## config.mk

```make
export PLATFORM = asap7
export DESIGN_NAME = ccff_loader
export DESIGN_NICKNAME = d
export VERILOG_FILES = /design/src/rtl/ccff_loader.sv
export SDC_FILE = /design/constraint.sdc
export NUM_CORES = 1
export LEC_CHECK = 0
export BUFFER_PORTS_ARGS = -buffer_cell BUFx2_ASAP7_75t_R
export CORE_MARGIN = 1
export CORE_UTILIZATION = 50
export CORNER = WC
export DETAILED_ROUTE_END_ITERATION = 6
export PLACE_DENSITY = 0.78
export SLEW_MARGIN = 5
export SYNTH_ARGS = -nofsm -noshare
export SYNTH_HDL_FRONTEND = slang
export SYNTH_SLANG_ARGS = --single-unit
```

## constraint.sdc

```tcl
# times in ps, capacitances in fF
create_clock -name prog_clk -period 570 [get_ports prog_clk]
set_input_delay 28.5 -clock prog_clk [delete_from_list [all_inputs] [get_ports prog_clk]]
set_output_delay 28.5 -clock prog_clk [all_outputs]
set_load 1 [all_outputs]
```

## src/rtl/ccff_loader.sv

```systemverilog
// ccff_loader: streams host bitstream words, LSB first, into a serial
// configuration flip-flop chain of CHAIN_LEN bits.
//
// Ports:
//   prog_clk   programming clock
//   pReset_n   asynchronous active-low reset
//   start      begins a load (honoured only in IDLE)
//   abort      terminates a load in progress (LOAD/SHIFT)
//   s_data     bitstream word, bit 0 shifted first
//   s_valid    s_data valid
//   s_ready    loader accepts s_data this cycle (LOAD only)
//   ccff_head  serial bit into the chain head
//   ccff_tail  serial bit returned from the chain tail
//   shift_en   chain clock enable; the chain shifts on every edge where it is 1
//   busy       load in progress (LOAD/SHIFT)
//   done       one-cycle pulse after the last bit has shifted
//   crc_out    CRC-16-CCITT of the tail stream (only with CCFF_LOADER_CRC_EN)
//
// Build option: define CCFF_LOADER_CRC_EN to add crc_out and its logic.
module ccff_loader #(
    parameter int unsigned CHAIN_LEN = 36,
    parameter int unsigned WORD_W    = 8,
    parameter int unsigned CNT_W     = 16
) (
    input  logic              prog_clk,
    input  logic              pReset_n,
    input  logic              start,
    input  logic              abort,
    input  logic [WORD_W-1:0] s_data,
    input  logic              s_valid,
    output logic              s_ready,
    output logic              ccff_head,
    input  logic              ccff_tail,
    output logic              shift_en,
    output logic              busy,
    output logic              done
`ifdef CCFF_LOADER_CRC_EN
    ,
    output logic [15:0]       crc_out
`endif
);

    localparam int unsigned WCNT_W = $clog2(WORD_W + 1);
    localparam logic [CNT_W-1:0]  LAST_TOTAL = CNT_W'(CHAIN_LEN);
    localparam logic [WCNT_W-1:0] LAST_WORD  = WCNT_W'(WORD_W);

    typedef enum logic [1:0] {
        ST_IDLE  = 2'd0,
        ST_LOAD  = 2'd1,
        ST_SHIFT = 2'd2,
        ST_DONE  = 2'd3
    } state_t;

    state_t              r_state;
    state_t              w_state_n;
    logic [WORD_W-1:0]   r_sr;
    logic [WORD_W-1:0]   w_sr_n;
    logic [CNT_W-1:0]    r_total;
    logic [CNT_W-1:0]    w_total_n;
    logic [CNT_W-1:0]    w_total_inc;
    logic [WCNT_W-1:0]   r_wcnt;
    logic [WCNT_W-1:0]   w_wcnt_n;
    logic [WCNT_W-1:0]   w_wcnt_inc;
    logic                w_start_acc;

    logic                r_s_ready;
    logic                r_ccff_head;
    logic                r_shift_en;
    logic                r_busy;
    logic                r_done;

    assign w_total_inc = r_total + CNT_W'(1);
    assign w_wcnt_inc  = r_wcnt + WCNT_W'(1);

    // Next-state, shift register and counter update
    always_comb begin
        w_state_n   = r_state;
        w_sr_n      = r_sr;
        w_total_n   = r_total;
        w_wcnt_n    = r_wcnt;
        w_start_acc = 1'b0;
        case (r_state)
            ST_IDLE: begin
                if (start) begin
                    w_start_acc = 1'b1;
                    w_total_n   = '0;
                    w_state_n   = ST_LOAD;
                end
            end
            ST_LOAD: begin
                if (abort) begin
                    w_state_n = ST_IDLE;
                end else if (s_valid && r_s_ready) begin
                    w_sr_n    = s_data;
                    w_wcnt_n  = '0;
                    w_state_n = ST_SHIFT;
                end
            end
            ST_SHIFT: begin
                if (abort) begin
                    w_state_n = ST_IDLE;
                end else begin
                    w_sr_n    = r_sr >> 1;
                    w_total_n = w_total_inc;
                    w_wcnt_n  = w_wcnt_inc;
                    // Chain end wins over word end: surplus word bits are dropped
                    if (w_total_inc == LAST_TOTAL) begin
                        w_state_n = ST_DONE;
                    end else if (w_wcnt_inc == LAST_WORD) begin
                        w_state_n = ST_LOAD;
                    end
                end
            end
            ST_DONE: begin
                w_state_n = ST_IDLE;
            end
            default: begin
                w_state_n = ST_IDLE;
            end
        endcase
    end

    // State/data registers; outputs are registered decodes of the next state
    always_ff @(posedge prog_clk or negedge pReset_n) begin
        if (!pReset_n) begin
            r_state     <= ST_IDLE;
            r_sr        <= '0;
            r_total     <= '0;
            r_wcnt      <= '0;
            r_s_ready   <= 1'b0;
            r_ccff_head <= 1'b0;
            r_shift_en  <= 1'b0;
            r_busy      <= 1'b0;
            r_done      <= 1'b0;
        end else begin
            r_state     <= w_state_n;
            r_sr        <= w_sr_n;
            r_total     <= w_total_n;
            r_wcnt      <= w_wcnt_n;
            r_s_ready   <= (w_state_n == ST_LOAD);
            r_ccff_head <= (w_state_n == ST_SHIFT) && w_sr_n[0];
            r_shift_en  <= (w_state_n == ST_SHIFT);
            r_busy      <= (w_state_n == ST_LOAD) || (w_state_n == ST_SHIFT);
            r_done      <= (w_state_n == ST_DONE);
        end
    end

    assign s_ready   = r_s_ready;
    assign ccff_head = r_ccff_head;
    assign shift_en  = r_shift_en;
    assign busy      = r_busy;
    assign done      = r_done;

`ifdef CCFF_LOADER_CRC_EN
    logic [15:0] r_crc;
    logic        w_crc_fb;

    assign w_crc_fb = r_crc[15] ^ ccff_tail;

    // Bit-serial CRC-16-CCITT over the bits leaving the chain tail
    always_ff @(posedge prog_clk or negedge pReset_n) begin
        if (!pReset_n) begin
            r_crc <= 16'hFFFF;
        end else if (w_start_acc) begin
            r_crc <= 16'hFFFF;
        end else if (r_shift_en) begin
            r_crc <= {r_crc[14:0], 1'b0} ^ (w_crc_fb ? 16'h1021 : 16'h0000);
        end
    end

    assign crc_out = r_crc;
`else
    logic w_unused_tail;
    assign w_unused_tail = ccff_tail ^ w_start_acc;
`endif

endmodule

```

Word-level counts from Yosys, hierarchy flattened:

Cells that the tools add are included.

* bits in registers: 35
* output and inout port bits: 5

* $add $sub $neg: 2
* equality and inequality tests: 12
* muxes and demuxes: 18
* reduce and logical (&&, ||, !) cells: 8

Operators by type and width (number)
* $mux 16: 2
* $pmux 16 s2: 1
* $mux 8: 3
* $add 16x1->16 const B: 1
* $eq 16x6->1 const B: 1
* $pmux 8 s2: 1
* $mux 2: 6
* $mux 4: 3
* $eq 2x2->1 const B: 4
* $ne 2x2->1 const B: 4
* $pmux 2 s4: 1
* $pmux 4 s2: 1
* $add 4x1->4 const B: 1
* $eq 2x1->1 const B: 2
* $eq 4x4->1 const B: 1
* $reduce_and 4->1: 1
* $reduce_bool 2->1: 2
* $reduce_and 3->1: 1
* $logic_and 1x1->1: 2
* $logic_not 2->1: 1
* $logic_or 1x1->1: 1

Depth between registers and ports, before layout:

Gate-level depths: netlist (run 1).

* depth after elaboration: 8
* mapped depth: 9

Worst setup path before layout (run 1):

Ideal clock, no wire load.

* path type: flip-flop to flip-flop
* from: register r_total[0]
* to: register r_busy (netlist: busy)
* setup time: 39.2 ps
* arrival time: 561.1 ps
* data required time: 530.8 ps
* setup slack: -30.3 ps
* stages on the path, launching flop included: 9
* path buffers: 1
* period minus slack after synthesis: 600.3 ps
* path through: DFFASRHQNx1 > OR4x1 > BUFx3 > OR4x1 > OR3x1 > XNOR2x1 > OA211x2 > OAI21x1 > XNOR2x1

* word-level cells in the longest chain between the ends: 7
* elaborated cells on any way between the ends: 8

RTL lines
* from (decl): RTL line 58 `logic [CNT_W-1:0] r_total;`
* from (signal assigned): RTL line 138 `r_total <= w_total_n;`
* $add 16x1->16 *: RTL line 72 `assign w_total_inc = r_total + CNT_W'(1);`
* $eq 16x6->1 *: RTL line 107 `if (w_total_inc == LAST_TOTAL) begin`
* $mux 2 *: RTL line 107
* $mux 2 *: RTL line 100 `if (abort) begin`
* $pmux 2 s4 *: RTL line 82 `case (r_state)`
* $eq 2x1->1 / $eq 2x2->1 (equally long branches): RTL line 143 `r_busy <= (w_state_n == ST_LOAD) || (w_state_n == ST_SHIFT);`
* $logic_or 1x1->1 *: RTL line 143
* to (signal assigned): RTL line 143
* to (decl): RTL line 69 `logic r_busy;`

Mark *: on every way between the ends. The rest lies on a longest branch, timed or not.
A chain may end at the register's enable or synchronous reset.

Worst setup path after layout (run 1):

Same ends and word-level chain as after synthesis.

==> results of run 1 <==
-- metal layers --
| layer | GRT usage [%] | vias to the layer above | share of wire, % |
|---|---|---|---|
| M1 | - | 799 | - |
| M2 | 15.2 | 1116 | 38 |
| M3 | 14.4 | 98 | 51 |
| M4 | 2.48 | 17 | 7.4 |
| M5 | 2.83 | 0 | 3.4 |
| M6 | 0 | 0 | 0 |
| M7 | 0 | - | 0 |
-- repair_timing --
| item | in CTS | in global routing |
|---|---|---|
| hold endpoints to repair | 43 | 1 |
| hold buffers | 10 | 1 |
| setup buffers | 0 | 5 |
| resized for setup | 0 | 1 |
| setup endpoints to repair | 0 | 4 |
-- how the worst min path moves through the flow --
stage | start | endpoint | slack [ps] | cells after the start
global route | s_data[3] | r_sr[3]$_DFFE_PN0P_ | 0.9 | 3
finish | s_data[3] | r_sr[3]$_DFFE_PN0P_ | 9 | 3
detailed placement | s_data[7] | r_sr[7]$_DFFE_PN0P_ | 67 | 2
CTS | start | r_total[1]$_DFFE_PN0P_ | 2 | 3
global placement | s_data[7] | r_sr[7]$_DFFE_PN0P_ | 67 | 2
floorplan | pReset_n | busy$_DFF_PN0_ | 0.3 | 0
-- per-stage QoR --
step	hold WS, ps	setup TNS [ps]	cell area (um2)	setup slack, ps
floorplan	0.252	-89.7	30.1	-24.1
global placement	67.2	0	33.1	8.70
detailed placement	67.2	0	33.1	2.47
CTS	2.14	0	34.6	0.365
global route	0.869	-1.74	35.1	-1.19
finish	8.66	0	35.1	14.4
-- state kept, by name, indices dropped and copies added (netlist names) --
signal     flops
r_total       16
r_sr           8
r_wcnt         4
r_state        2
busy           1
ccff_head      1
done           1
s_ready        1
shift_en       1
-- area by class of cell --
cell class	count	share of cell area, %
Clock buffer	7	2.12
Clock inverter	1	0.208
Inverter	25	3.20
Multi-Input combinational cell	125	37.3
Sequential cell	35	37.8
Tap cell	54	4.49
Tie cell	35	4.36
Timing Repair Buffer	50	10.5
-- worst max-delay path: stages (launching register included) --
cell and delay, ps:
DFFASRHQNx1 103, OR4x1 88, BUFx3 45, OR3x1 52, XNOR2x2 49, AND5x1 57, OA211x2 45, OA22x2 52
XNOR2x1 40
-- cell usage in the layout, fill, tap and decap left out --
cell	instances
OAI21x1	11
AND3x1	6
BUFx8	1
BUFx2	53
NAND3x1	1
OR2x2	6
AOI21x1	4
AO22x1	5
AND5x1	2
OAI22x1	2
OA22x2	1
OA211x2	1
XNOR2x2	2
AO21x1	20
XOR2x2	1
NOR3x1	1
INVx1	24
DFFASRHQNx1	35
OR5x1	1
AOI22x1	2
OR4x1	5
BUFx10	1
BUFx3	2
TIEHIx1	35
AND2x4	1
AND2x2	4
INVx3	2
NOR2x1	7
AO221x1	1
AO32x1	3
NAND2x1	11
XNOR2x1	2
OA222x2	1
OA21x2	13
OR3x1	11
-- cells by family after synthesis --
group	after synthesis	synth area share (%)
XOR/XNOR	5	2.91
AND/OR/NAND/NOR	56	18.4
buffers and inverters	38	7.60
other	1	0.153
AO/OA/AOI/OAI	64	24.5
flip-flops	35	46.4
-- power breakdown --
| part | switching, mW | internal [mW] |
|---|---|---|
| combinational | 0.0297 | 0.0325 |
| clock | 0.0189 | 0.0180 |
| sequential | 0.0132 | 0.0649 |
| total | 0.0618 | 0.115 |
==> reports/qor.csv, run 1 <==
stage,metric,value,unit
run_status,status,finished clean,
cts,cts_tree,built,
logic_synthesis,yosys-top-cells-count,"DFFASRHQNx1, INVx1, AO21x1",
drt,drt-m2-wl,188,um
cts,h-tree-depth,2,
drt,ant_nets,0,
placement,port_buffers,17,
cts,clk_pin_slew,49,ps
hold_path,hold_path.class,input port to flop,
logic_synthesis,synthTopCellsByArea,"DFFASRHQNx1, AO21x1, OA21x2",
sta,hold_viol,0,
global_route,grt_usage,7.15,%
finish,syn_to_final_growth,22.8,%
cts,numCtsBuffers,5,
power_and_ir_drop,leakage,350,nW
floorplanning,die-height,9.56,um
logic_synthesis,synthArstFlopShare,100,%
worst_setup_path,timing.rr.start,r_total[0]$_DFFE_PN0P_,
drt,wl,498,um
logic_synthesis,syn_area,28.6,um2
worst_setup_path,cp_max_fo,6,
sta,tightest_slew,236,ps
logic_synthesis,ys_types,34,
sta,slew_headroom,26.1,%
logic_synthesis,avgSynthCellArea,0.144,um2
floorplanning,die_x,9.56,um
drt,dr.pass1.iters,3,
sta,finClkSkew,7.70,ps
logic_synthesis,synth_most_common_cell,DFFASRHQNx1,
floorplanning,num_io_pins,19,
floorplanning,fp.coreArea,54.7,um2
logic_synthesis,ys_seq_area_share,46.4,%
drt,wl_per_cell,1.50,um
worst_setup_path,critPathLaunchType,flop,
worst_setup_path,cp.required,624,ps
floorplanning,rows,27,
logic_synthesis,yosysTopAreaCellShare,46.4,%
power_and_ir_drop,power.total,0.178,mW
finish,diodes,0,
drt,drtIter0Drc,51,
finish,multiInputGateArea,13.1,um2
placement,routabilityCongestion,0.532,
drt,routed-wl-m4,37,um
worst_setup_path,critPathKind,flop to flop,
cts,clkLatencyLatePin,79,ps
finish,finish.utilization,64.1,%
worst_setup_path,rr_worst_depth,8,
logic_synthesis,yosys.area.top_type,DFFASRHQNx1,
drt,m3WireLength,254,um
worst_setup_path,endpoint,busy$_DFF_PN0_,
drt,via_per_inst,6.11,
floorplanning,die-area,91.4,um2
finish,regArea,13.3,um2
global_route,grt_first_pass_wirelength,817,um
cts,clockRootBuffer,BUFx2,
power_and_ir_drop,p_per_area,5060,nW/um2
global_route,grt_max_degree,36,
finish,fillers,304,
placement,hpwlAfterDp,348,um
worst_setup_path,crit_start,r_total[0]$_DFFE_PN0P_,
worst_setup_path,r2r-end,busy$_DFF_PN0_,
worst_setup_path,r2r_slack,14,ps
logic_synthesis,ys_warn_count,1,
cts,clockBufferDepth,2,
drt,num_vias,2030,
worst_setup_path,arrival,609,ps
sta,min_period,556,ps
finish,num-nets-final,291,
cts,numClockSinks,35,
sta,slew_viol_final,0,
finish,fin_cells,332,
worst_setup_path,cp-end-kind,flop,
logic_synthesis,synth_ff_type,DFFASRHQNx1,
finish,drive_gt1_share,32.0,%
run,maxCapViolCount,0,
sta,period_share,97.5,%
sta,fmax,1800,MHz
global_route,gr-total-overflow,0,
logic_synthesis,syn_inst,199,
placement,dp_cells,308,
power_and_ir_drop,ir_drop,1210,uV
logic_synthesis,ys_ff_latch,35,
sta,setup_viol,0,
global_route,grt_pass1_vias,1902,
floorplanning,start_util,52.2,%
drt,drcViolationCount,0,
No activity file was read; power rests on OpenSTA's default activity.
==> run 2: changes to the inputs <==
--- a/config.mk
+++ b/config.mk
@@ -9,8 +9,11 @@
 export CORE_MARGIN = 1
 export CORE_UTILIZATION = 50
 export CORNER = WC
+export CTS_CLUSTER_SIZE = 12
 export DETAILED_ROUTE_END_ITERATION = 6
+export GPL_TIMING_DRIVEN = 0
 export PLACE_DENSITY = 0.78
+export SETUP_SLACK_MARGIN = 20.0
 export SLEW_MARGIN = 5
 export SYNTH_ARGS = -nofsm -noshare
 export SYNTH_HDL_FRONTEND = slang
==> run 2 against run 1 <==
The flow now finishes with violations (setup timing); first-iteration DRC count down 33%; maximum frequency down 2.7%; cell count up 3.3%; global-route usage up 0.65 points; total power up 3.2%; wire length up 8.2%; sequential cell count unchanged; final area up 3.2%; worst hold slack worse by 2.0 ps; combinational power up 11%; register-to-register slack worse by 16 ps; critical endpoint is now done$_DFF_PN0_.
==> reports/qor.csv, run 2 (synthesis gave the netlist of run 1 again) <==
stage,metric,value,unit,change
power_and_ir_drop,ir_drop,1480,uV,was 1210 uV
worst_setup_path,r2r-end,done$_DFF_PN0_,,was busy$_DFF_PN0_
cts,numClockSinks,35,,unchanged
sta,setup_slack,-1.08,ps,was 14.4 ps
drt,via_per_inst,6.32,,was 6.11
finish,mostFrequentLayoutCells,"BUFx2, DFFASRHQNx1, TIEHIx1, INVx1, AO21x1",,unchanged
sta,fmax,1750,MHz,was 1800 MHz
floorplanning,rows,27,,unchanged
floorplanning,num_io_pins,19,,unchanged
finish,fin_cells,343,,was 332
finish,num-nets-final,302,,was 291
cts,clkLatencyLatePin,77,ps,was 79 ps
worst_setup_path,critPathKind,flop to flop,,unchanged
hold_path,hold_path.class,input port to async pin,,was input port to flop
finish,diodes,0,,unchanged
floorplanning,die-height,9.56,um,unchanged
power_and_ir_drop,p_per_area,5060,nW/um2,about the same
cts,h-tree-depth,2,,unchanged
global_route,grt_first_pass_wirelength,902,um,was 817 um
drt,top_layer,M5,,unchanged
placement,hpwlAfterDp,349,um,was 348 um
worst_setup_path,timing.rr.start,r_total[0]$_DFFE_PN0P_,,unchanged
drt,routed-wl-m4,55,um,was 37 um
global_route,grt_usage,7.80,%,was 7.15%
floorplanning,start_util,52.2,%,unchanged
worst_setup_path,max_stage_delay,107,ps,was 103 ps
global_route,gr-total-overflow,0,,unchanged
drt,drcViolationCount,0,,unchanged
worst_setup_path,cp_num_buf_inv,3,,was 1
floorplanning,fp.coreArea,54.7,um2,unchanged
cts,cts_tree,built,,unchanged
drt,ant_nets,0,,unchanged
power_and_ir_drop,power.total,0.183,mW,was 0.178 mW
sta,slew_headroom,27.8,%,was 26.1%
sta,rsz0062_at_grt,yes,,
run_status,failed_checks,setup timing,,
finish,stdcell_area,36.2,um2,was 35.1 um2
worst_setup_path,cp_max_fo,5,,was 6
drt,dr.pass1.iters,4,,was 3
finish,regMostFlops,r_total,,unchanged
placement,dp_cells,303,,was 308
drt,drt-m2-wl,179,um,was 188 um
worst_setup_path,crit_family,simple AND/OR/NAND/NOR gates,,unchanged
sta,hold_viol,0,,unchanged
finish,drive_gt1_share,34.9,%,was 32.0%
sta,tightest_slew,231,ps,was 236 ps
run_status,status,"complete, but fails checks",,was finished clean
placement,port_buffers,16,,was 17
placement,place_area,32.9,um2,was 33.1 um2
worst_setup_path,path_cells,"OR4x1, BUFx6f, OR4x1, XNOR2x2, AND5x1, OA211x2, OAI21x1, BUFx6f, INVx3, AND2x4",,"was OR4x1, BUFx3, OR3x1, XNOR2x2, AND5x1, OA211x2, OA22x2, XNOR2x1"
sta,min_period,571,ps,was 556 ps
cts,clockRootBuffer,BUFx2,,unchanged
global_route,grt_pass1_vias,2054,,was 1902
global_route,grt_max_degree,36,,unchanged
finish,final_common_cell,BUFx2,,unchanged
run,maxCapViolCount,0,,unchanged
sta,setup_viol,1,,was 0
drt,drtIter0Drc,34,,was 51
drt,wl_per_cell,1.57,um,was 1.50 um
floorplanning,die_x,9.56,um,unchanged
placement,routabilityCongestion,0.558,,was 0.532
worst_setup_path,cp.required,620,ps,was 624 ps
finish,syn_to_final_growth,26.7,%,was 22.8%
sta,totalNegativeSetupSlack,-1.08,ps,was 0 ps
finish,largest_register_ffs,16,,unchanged
cts,clockBufferDepth,2,,unchanged
floorplanning,die-area,91.4,um2,unchanged
worst_setup_path,r2r_slack,-1,ps,was 14 ps
power_and_ir_drop,leakage,384,nW,was 350 nW
drt,m3WireLength,286,um,was 254 um
cts,clk_pin_slew,52,ps,was 49 ps
worst_setup_path,critPathLaunchType,flop,,unchanged
sta,slew_viol_final,0,,unchanged
worst_setup_path,rr_worst_depth,10,,was 8
drt,num_vias,2168,,was 2030
cts,numCtsBuffers,5,,unchanged
sta,period_share,100,%,was 97.5%
worst_setup_path,crit_slowest_cell,DFFASRHQNx1,,unchanged
sta,finClkSkew,7.66,ps,was 7.70 ps
finish,reg.largest.list,"r_total: 16 flops, r_sr: 8 flops, r_wcnt: 4 flops",,unchanged
worst_setup_path,cp-end-kind,flop,,unchanged
worst_setup_path,arrival,621,ps,was 609 ps
finish,fillers,297,,was 304
drt,wl,539,um,was 498 um
## run 2: area by class of cell
class                      instances  area [um2]  area share, %
buffer                            13        1.18           3.26
clock buffer                       7       0.744           2.05
clock inverter                     1      0.0729          0.201
inverter                          25        1.14           3.14
multi-input combinational        125        13.1           36.2
sequential                        35        13.3           36.6
tap                               54        1.57           4.35
tie                               35        1.53           4.23
timing repair buffer              48        3.60           9.95
## run 2: stage by stage
step	utilization (%)	setup WS [ps]	hold slack [ps]
floorplan	-	-24.1	0.252
global placement	60.1	-61.1	66.4
detailed placement	60.1	-63.9	66.4
CTS	65.5	4.25	0.00197
global route	66.2	-11.8	4.22
finish	66.2	-1.08	6.66
## run 2: power by group
group	switching, mW	internal, mW	total, mW
clock network	0.0190	0.0180	0.0369
logic	0.0328	0.0362	0.0693
registers	0.0121	0.0649	0.0770
total	0.0638	0.119	0.183
## run 2: worst max path at each step
stage / end / slack (ps) / depth (start not counted) / from
2_1_floorplan: busy$_DFF_PN0_ / -24 / 8 / r_total[0]$_DFFE_PN0P_
3_3_place_gp: ccff_head$_DFF_PN0_ / -61 / 8 / r_total[0]$_DFFE_PN0P_
3_5_place_dp: ccff_head$_DFF_PN0_ / -64 / 8 / r_total[0]$_DFFE_PN0P_
4_1_cts: ccff_head$_DFF_PN0_ / 4 / 8 / r_total[0]$_DFFE_PN0P_
5_1_grt: done$_DFF_PN0_ / -12 / 10 / r_total[8]$_DFFE_PN0P_
6_report: done$_DFF_PN0_ / -1 / 10 / r_total[0]$_DFFE_PN0P_
## run 2: per-layer routing
| layer | vias up | GRT usage (%) |
|---|---|---|
| M7 | - | 0 |
| M6 | 0 | 0 |
| M5 | 0 | 2.98 |
| M4 | 22 | 2.34 |
| M3 | 139 | 16.3 |
| M2 | 1187 | 16.3 |
| M1 | 820 | - |
## run 2: worst reg2reg max path, stage by stage (launching register included)
cell and delay (ps):
DFFASRHQNx1 107, OR4x1 68, BUFx6f 32, OR4x1 71, XNOR2x2 51, AND5x1 55
OA211x2 47, OAI21x1 36, BUFx6f 40, INVx3 11, AND2x4 25
## run 2: timing repair
action                                  CTS  global route
pin swaps                                 6             3
hold buffers                              9             1
endpoints found under the setup margin    7             5
setup buffers                            19             3
resized for setup                         2             1
hold endpoints to repair                 42             1
